### src/rtl/gs_feeder_pkg.sv
// Shared constants and state encoding for the grayscale row feeder.
package gs_feeder_pkg;

    localparam int GS_WIDTH_DEF = 12;
    localparam int CHANNELS_DEF = 16;
    localparam int ROWS_DEF     = 8;
    localparam int LANES_DEF    = 12;
    localparam int BRIGHT_W     = 8;
    localparam int FRAME_W      = 16;

    typedef enum logic [1:0] {
        IDLE     = 2'd0,
        FETCH    = 2'd1,
        WAIT_ROW = 2'd2
    } gs_state_e;

endpackage

### src/rtl/gs_row_feeder_if.sv
// Frame-buffer read port and grayscale word stream between the feeder and its neighbours.
interface gs_row_feeder_if import gs_feeder_pkg::*; #(
    parameter int GS_WIDTH = GS_WIDTH_DEF,
    parameter int CHANNELS = CHANNELS_DEF,
    parameter int ROWS     = ROWS_DEF,
    parameter int LANES    = LANES_DEF
) ();

    localparam int ADDR_W = $clog2(ROWS * CHANNELS);
    localparam int ROW_W  = $clog2(ROWS);
    localparam int DATA_W = LANES * GS_WIDTH;

    logic [ADDR_W-1:0] mem_addr;
    logic              mem_rd;
    logic [DATA_W-1:0] mem_rdata;
    logic [DATA_W-1:0] gs_data;
    logic              gs_valid;
    logic              gs_ready;
    logic              gs_last;
    logic [ROW_W-1:0]  gs_row;

    modport master (
        output mem_addr, mem_rd, gs_data, gs_valid, gs_last, gs_row,
        input  mem_rdata, gs_ready
    );

    modport slave (
        input  mem_addr, mem_rd, gs_data, gs_valid, gs_last, gs_row,
        output mem_rdata, gs_ready
    );

endinterface

### src/rtl/gs_skid_buffer.sv
// Two-entry FIFO with a registered head; the head holds still while the consumer stalls.
module gs_skid_buffer #(
    parameter int WIDTH = 8
) (
    input  logic             clk_i,
    input  logic             rst_ni,
    input  logic             in_valid_i,
    output logic             in_ready_o,
    input  logic [WIDTH-1:0] in_data_i,
    output logic             out_valid_o,
    input  logic             out_ready_i,
    output logic [WIDTH-1:0] out_data_o
);

    logic [WIDTH-1:0] head_q, head_d;
    logic [WIDTH-1:0] tail_q, tail_d;
    logic [1:0]       count_q, count_d;
    logic             push;
    logic             pop;

    assign out_valid_o = (count_q != 2'd0);
    assign in_ready_o  = (count_q != 2'd2);
    assign out_data_o  = head_q;
    assign push        = in_valid_i && in_ready_o;
    assign pop         = out_valid_o && out_ready_i;

    always_comb begin
        head_d  = head_q;
        tail_d  = tail_q;
        count_d = count_q;
        case ({push, pop})
            2'b10: begin
                if (count_q == 2'd0) head_d = in_data_i;
                else                 tail_d = in_data_i;
                count_d = count_q + 2'd1;
            end
            2'b01: begin
                head_d  = tail_q;
                count_d = count_q - 2'd1;
            end
            2'b11: begin
                // Occupancy is unchanged; the incoming word goes behind whatever remains.
                if (count_q == 2'd2) begin
                    head_d = tail_q;
                    tail_d = in_data_i;
                end else begin
                    head_d = in_data_i;
                end
            end
            default: ;
        endcase
    end

    always_ff @(posedge clk_i or negedge rst_ni) begin
        if (!rst_ni) begin
            head_q  <= '0;
            tail_q  <= '0;
            count_q <= 2'd0;
        end else begin
            head_q  <= head_d;
            tail_q  <= tail_d;
            count_q <= count_d;
        end
    end

endmodule

### src/rtl/gs_row_feeder.sv
// Fetches one row of grayscale words per XLAT, scales them by a per-frame brightness
// and streams them channel-high-first to the shift-register driver.
module gs_row_feeder import gs_feeder_pkg::*; #(
    parameter int GS_WIDTH = GS_WIDTH_DEF,
    parameter int CHANNELS = CHANNELS_DEF,
    parameter int ROWS     = ROWS_DEF,
    parameter int LANES    = LANES_DEF
) (
    input  logic                clock,
    input  logic                reset_n,
    input  logic                enable,
    input  logic [BRIGHT_W-1:0] brightness,
    input  logic                row_advance,
    output logic [FRAME_W-1:0]  frame_count,
    output logic                overrun,
    gs_row_feeder_if.master     bus
);

    localparam int DATA_W = LANES * GS_WIDTH;
    localparam int ADDR_W = $clog2(ROWS * CHANNELS);
    localparam int ROW_W  = $clog2(ROWS);
    localparam int CH_W   = $clog2(CHANNELS);
    localparam logic [ROW_W-1:0] ROW_LAST = ROW_W'(ROWS - 1);
    localparam logic [CH_W-1:0]  CH_FIRST = CH_W'(CHANNELS - 1);

    gs_state_e           state_q, state_d;
    logic [ROW_W-1:0]    row_q, row_d;
    logic [CH_W-1:0]     chan_q, chan_d;
    logic                done_q, done_d;
    logic                rd_vld_q, rd_vld_d;
    logic                rd_last_q, rd_last_d;
    logic                pending_q, pending_d;
    logic                overrun_q, overrun_d;
    logic [FRAME_W-1:0]  frame_q, frame_d;
    logic [BRIGHT_W-1:0] bright_q, bright_d;

    logic [DATA_W-1:0]   scaled;
    logic [DATA_W:0]     buf_out;
    logic                buf_valid;
    logic                buf_in_ready;
    logic                buf_last;
    logic [1:0]          buf_cnt;
    logic [2:0]          inflight;
    logic                pop;
    logic                space;
    logic                issue;

    generate
        for (genvar gi = 0; gi < LANES; gi++) begin : g_lane
            logic [GS_WIDTH+BRIGHT_W-1:0] prod;
            assign prod = {{BRIGHT_W{1'b0}}, bus.mem_rdata[gi*GS_WIDTH +: GS_WIDTH]}
                        * {{GS_WIDTH{1'b0}}, bright_q};
            assign scaled[gi*GS_WIDTH +: GS_WIDTH] = prod[GS_WIDTH+BRIGHT_W-1:BRIGHT_W];
        end
    endgenerate

    gs_skid_buffer #(
        .WIDTH (DATA_W + 1)
    ) u_skid (
        .clk_i       (clock),
        .rst_ni      (reset_n),
        .in_valid_i  (rd_vld_q),
        .in_ready_o  (buf_in_ready),
        .in_data_i   ({rd_last_q, scaled}),
        .out_valid_o (buf_valid),
        .out_ready_i (bus.gs_ready),
        .out_data_o  (buf_out)
    );

    assign buf_last = buf_out[DATA_W];
    assign pop      = buf_valid && bus.gs_ready;

    // Buffered words plus the one read still returning must never exceed two.
    assign buf_cnt  = !buf_valid ? 2'd0 : (buf_in_ready ? 2'd1 : 2'd2);
    assign inflight = {1'b0, buf_cnt} + {2'b00, rd_vld_q};
    assign space    = (inflight < 3'd2) || ((inflight == 3'd2) && pop);
    assign issue    = (state_q == FETCH) && !done_q && space;

    assign bus.mem_rd   = issue;
    assign bus.mem_addr = issue ? (ADDR_W'(row_q) * ADDR_W'(CHANNELS) + ADDR_W'(chan_q))
                                : '0;
    assign bus.gs_data  = buf_out[DATA_W-1:0];
    assign bus.gs_valid = buf_valid;
    assign bus.gs_last  = buf_valid && buf_last;
    assign bus.gs_row   = row_q;
    assign frame_count  = frame_q;
    assign overrun      = overrun_q;

    always_comb begin
        state_d   = state_q;
        row_d     = row_q;
        chan_d    = chan_q;
        done_d    = done_q;
        pending_d = pending_q;
        overrun_d = overrun_q;
        frame_d   = frame_q;
        bright_d  = bright_q;
        rd_vld_d  = issue;
        rd_last_d = issue && (chan_q == '0);

        if (issue) begin
            if (chan_q == '0) done_d = 1'b1;
            else              chan_d = chan_q - CH_W'(1);
        end

        case (state_q)
            IDLE: begin
                if (row_advance) overrun_d = 1'b1;
                if (enable) begin
                    state_d = FETCH;
                    if (row_q == '0) bright_d = brightness;
                end
            end
            FETCH: begin
                if (row_advance) begin
                    if (pending_q) overrun_d = 1'b1;
                    else           pending_d = 1'b1;
                end
                if (pop && buf_last) state_d = WAIT_ROW;
            end
            WAIT_ROW: begin
                if (row_advance || pending_q) begin
                    if (row_advance && pending_q) overrun_d = 1'b1;
                    pending_d = 1'b0;
                    chan_d    = CH_FIRST;
                    done_d    = 1'b0;
                    if (row_q == ROW_LAST) begin
                        row_d   = '0;
                        frame_d = frame_q + FRAME_W'(1);
                    end else begin
                        row_d = row_q + ROW_W'(1);
                    end
                    if (enable) begin
                        state_d = FETCH;
                        if (row_d == '0) bright_d = brightness;
                    end else begin
                        state_d = IDLE;
                    end
                end
            end
            default: state_d = IDLE;
        endcase
    end

    always_ff @(posedge clock or negedge reset_n) begin
        if (!reset_n) begin
            state_q   <= IDLE;
            row_q     <= '0;
            chan_q    <= CH_FIRST;
            done_q    <= 1'b0;
            rd_vld_q  <= 1'b0;
            rd_last_q <= 1'b0;
            pending_q <= 1'b0;
            overrun_q <= 1'b0;
            frame_q   <= '0;
            bright_q  <= '0;
        end else begin
            state_q   <= state_d;
            row_q     <= row_d;
            chan_q    <= chan_d;
            done_q    <= done_d;
            rd_vld_q  <= rd_vld_d;
            rd_last_q <= rd_last_d;
            pending_q <= pending_d;
            overrun_q <= overrun_d;
            frame_q   <= frame_d;
            bright_q  <= bright_d;
        end
    end

endmodule

### src/flat_wrapper.sv
// flat-port wrapper written by rule: the top's interface ports become plain ports
module gs_row_feeder_flat import gs_feeder_pkg::*;
#(
    parameter int GS_WIDTH = GS_WIDTH_DEF,
    parameter int CHANNELS = CHANNELS_DEF,
    parameter int ROWS     = ROWS_DEF,
    parameter int LANES    = LANES_DEF
)
  (clock, reset_n, enable, brightness, row_advance, frame_count, overrun, bus_mem_addr, bus_mem_rd, bus_gs_data, bus_gs_valid, bus_gs_last, bus_gs_row, bus_mem_rdata, bus_gs_ready);
  gs_row_feeder_if #(.GS_WIDTH(GS_WIDTH), .CHANNELS(CHANNELS), .ROWS(ROWS), .LANES(LANES)) bus_i ();
  input  logic clock;
  input  logic reset_n;
  input  logic enable;
  input  logic [BRIGHT_W-1:0] brightness;
  input  logic row_advance;
  output logic [FRAME_W-1:0] frame_count;
  output logic overrun;
  output wire logic [$bits(bus_i.mem_addr)-1:0] bus_mem_addr;
  output wire logic [$bits(bus_i.mem_rd)-1:0] bus_mem_rd;
  output wire logic [$bits(bus_i.gs_data)-1:0] bus_gs_data;
  output wire logic [$bits(bus_i.gs_valid)-1:0] bus_gs_valid;
  output wire logic [$bits(bus_i.gs_last)-1:0] bus_gs_last;
  output wire logic [$bits(bus_i.gs_row)-1:0] bus_gs_row;
  input wire logic [$bits(bus_i.mem_rdata)-1:0] bus_mem_rdata;
  input wire logic [$bits(bus_i.gs_ready)-1:0] bus_gs_ready;
  assign bus_mem_addr = bus_i.mem_addr;
  assign bus_mem_rd = bus_i.mem_rd;
  assign bus_gs_data = bus_i.gs_data;
  assign bus_gs_valid = bus_i.gs_valid;
  assign bus_gs_last = bus_i.gs_last;
  assign bus_gs_row = bus_i.gs_row;
  assign bus_i.mem_rdata = bus_mem_rdata;
  assign bus_i.gs_ready = bus_gs_ready;
  gs_row_feeder #(.GS_WIDTH(GS_WIDTH), .CHANNELS(CHANNELS), .ROWS(ROWS), .LANES(LANES)) u_core (.clock(clock), .reset_n(reset_n), .enable(enable), .brightness(brightness), .row_advance(row_advance), .frame_count(frame_count), .overrun(overrun), .bus(bus_i));
endmodule
### config.mk
export PLATFORM = ihp-sg13g2
export DESIGN_NAME = gs_row_feeder_flat
export DESIGN_NICKNAME = d
export VERILOG_FILES = /design/src/rtl/gs_feeder_pkg.sv /design/src/rtl/gs_row_feeder_if.sv /design/src/rtl/gs_skid_buffer.sv /design/src/rtl/gs_row_feeder.sv /design/src/flat_wrapper.sv
export SDC_FILE = /design/constraint.sdc
export NUM_CORES = 2
export LEC_CHECK = 0
export BUFFER_PORTS_ARGS = -buffer_cell sg13g2_buf_2
export CORE_AREA = 17 17 610 731
export CTS_CLUSTER_SIZE = 4
export DETAILED_ROUTE_END_ITERATION = 6
export DIE_AREA = 0 0 627 748
export PLACE_DENSITY = 0.44
export RECOVER_POWER = 100
export SYNTH_ARGS = -nofsm -noshare
export SYNTH_HDL_FRONTEND = slang
export SYNTH_HIERARCHICAL = 1
export SYNTH_SLANG_ARGS = --single-unit
### constraint.sdc
create_clock -name clock -period 6.35 [get_ports clock]
set_input_delay 0.3175 -clock clock [delete_from_list [all_inputs] [get_ports clock]]
set_output_delay 0.3175 -clock clock [all_outputs]
set_load 0.02 [all_outputs]
==> flow_metrics.py <==
metrics = {
    "run_status": {
        "violations": "fanout limit",
        "status": "finished, violations left",
    },
    "grt": {
        "gr-total-overflow": 0,
        "antenna_found_initial": 36,
        "grt_pass1_vias": 55104,
        "grt_pass1_wl_um": 393000,
        "grt_usage_pct": 6.99,
        "grt_max_degree": 9,
    },
    "cells_and_area": {
        "nNetsFinal": 9278,
        "multi_input_area_um2": 75600,
        "design_area_um2": 106000,
        "seqCellArea_um2": 16200,
        "areaGrowthSynthToFinish_pct": 0.910,
        "nFillCells": 29964,
        "drive_above_1_share_pct": 3.10,
    },
    "worst_setup_path": {
        "setup.worst_path.start_class": "flop",
        "worstPathRequired_ns": 6.61,
        "critPathKind": "flop to flop",
        "worst-endpoint-arrival_ns": 5.57,
        "critPathTopFamily": "compound AO/OA/AOI/OAI gates",
        "max_stage_delay_ns": 0.60,
        "cpMaxStageDelayCell": "a221oi_1",
        "critPathMaxFanout": 8,
        "reg2reg_setup_slack_ns": 1.04,
        "cp-end-kind": "flop",
        "worst-path-buf-inv": 5,
    },
    "synthesis": {
        "synth_seq_area_share_pct": 15.4,
        "synthFlopType": "dfrbpq_1",
        "ys_seq_elements": 330,
        "synth_most_common_cell": "nand2_1",
        "yosys.area.top_type": "xnor2_1",
        "syn_area_um2": 105000,
        "yosysWarnings": 5,
        "synthesis.nets": 9330,
        "ys_top_cells_by_count": "1685 x nand2_1, 1170 x xnor2_1, 831 x o21ai_1",
        "syn-instance-count": 9173,
        "synthTopCellsByArea": "xnor2_1 16%, dfrbpq_1 15%, nand2_1 12%",
        "syn_area_per_cell_um2": 11.4,
        "synth_top_area_share_pct": 16.2,
        "synth_cell_types": 38,
    },
    "clock_network": {
        "post_cts_resized": 0,
        "clock_latency_ns": 0.39,
        "clk_path_buf_depth": 4,
        "hold_buffers": 8,
        "path_clk_slew_ns": 0.02,
        "cts_made_buffers": 108,
        "cts.sinks": 330,
        "post-cts-setup-buffers": 0,
        "cts_max_level": 4,
        "root_buffer": "buf_16",
        "tritoncts": "built",
    },
    "placed_design": {
        "post_dp_cell_area_um2": 101000,
        "globalplace.congestion": 0.489,
        "place.port_buffers": 330,
        "dp_hpwl_um": 223000,
    },
    "drt": {
        "firstDrtPassIters": 7,
        "drc": 0,
        "vias": 56303,
        "wirelength_um": 263000,
        "drtIter0Drc": 2678,
        "wl_per_cell_um": 28.8,
        "ant_nets": 0,
        "viasPerCell": 6.17,
    },
    "floorplan": {
        "n_tap_cell": 0,
        "rows": 188,
        "fp.dieArea_um2": 469000,
        "core-area_um2": 421000,
        "pin_count": 331,
        "die_y_um": 748,
        "start_util_pct": 24.9,
        "die_x_um": 627,
    },
    "sta": {
        "hold_ws_ns": 0.175,
        "tns_ns": 0,
        "worst_slew_pin_slew_ns": 1.27,
        "skew_ns": 0.0233,
        "period_needed_ns": 5.31,
        "hold_viol_final": 0,
        "fin_crit_sh_pct": 83.6,
        "max_freq_mhz": 188,
        "drv_slew": 0,
        "drv_fanout": 1,
        "rsz0062_at_grt": "no",
        "relSlewSlack_pct": 49.2,
        "setup-violations-final": 0,
    },
    "hold_path": {
        "holdCritPathClass": "input pin to flop",
    },
    "run": {
        "maxCapViolations": 0,
    },
}
-- cells by family (layout without fill, tap and decap cells) --
kind of cell	count (synthesis)	count (layout)	synth area share, %
xor+xnor	1586	1586	22.0
other cells	0	4	0
simple gates	3696	3696	28.7
buf+inv	1451	1401	12.5
flops	330	330	15.4
compound gates	1926	1926	18.3
mux	184	184	3.19
-- worst register-to-register path: cells and delay by family, from the launching register on --
| family | cells | stage delay, ns |
|---|---|---|
| AOI/OAI and AO/OA | 10 | 2.11 |
| and+or+nand+nor | 7 | 0.97 |
| buffers and inverters | 5 | 0.96 |
| xor gates and xnor gates | 5 | 0.92 |
| DFF | 1 | 0.23 |
-- area by class of cell --
| cell class | count | area share, % |
|---|---|---|
| Clock buffer | 111 | 4.76 |
| Sequential cell | 330 | 15.3 |
| Multi-Input combinational cell | 7392 | 71.4 |
| Antenna cell | 4 | 0.0206 |
| Inverter | 379 | 1.95 |
| Clock inverter | 1 | 0.00686 |
| Timing Repair Buffer | 910 | 6.58 |
-- metal layers --
| layer | GRT usage (%) | routed length [µm] |
|---|---|---|
| Metal2 | 16.5 | 135000 |
| Metal3 | 11.9 | 121000 |
| Metal4 | 0.0648 | 5960 |
| Metal5 | 0 | 524 |
-- sequential cells by signal (all words and copies together) (netlist names) --
| register | count |
|---|---|
| u_core/chan_q | 4 |
| u_core/u_skid/count_q | 2 |
| u_core/u_skid/out_data_o | 145 |
| u_core/rd_last_q | 1 |
| u_core/bus.gs_row | 3 |
| u_core/done_q | 1 |
| u_core/frame_count | 16 |
| u_core/pending_q | 1 |
| u_core/state_q | 2 |
| u_core/rd_vld_q | 1 |
| u_core/u_skid/tail_q | 145 |
| u_core/bright_q | 8 |
| u_core/overrun | 1 |
-- layout by cell type, fill, tap and decap left out, drive strengths merged, types with 168 or more instances in the layout --
cell,instances
nor2,555
nand3,202
nor2b,168
xor2,416
nand2,1692
a22oi,287
or2,292
dfrbpq,330
buf,1013
inv,380
xnor2,1170
and2,341
nand2b,170
mux2,184
o21ai,831
a21oi,541
-- worst paths after layout --
path / start / to / cells after the start
worst max register to register: u_core/bright_q[3] / u_core/u_skid/out_data_o[69] / 27
worst max-delay path: u_core/bright_q[3] / u_core/u_skid/out_data_o[69] / 27
max in group asynchronous: reset_n / u_core/u_skid/tail_q[4] / 6
worst min-delay path: row_advance / u_core/overrun / 2
worst min register to register: u_core/frame_count[15] / u_core/frame_count[15] / 1
min in group asynchronous: reset_n / u_core/rd_last_q / 2
-- per-stage QoR --
step | instances | setup WS (ns) | utilization [%]
2_1_floorplan | 9173 | 2.60 | -
3_3_place_gp | 9003 | 1.19 | 24.0
3_5_place_dp | 9003 | 1.14 | 24.0
4_1_cts | 9123 | 1.09 | 25.2
5_1_grt | 9123 | 0.446 | 25.1
6_report | 9127 | 1.04 | 25.1
Power is not shown: default switching activity piles up to over one toggle a cycle in this logic, so the estimate is an artifact.
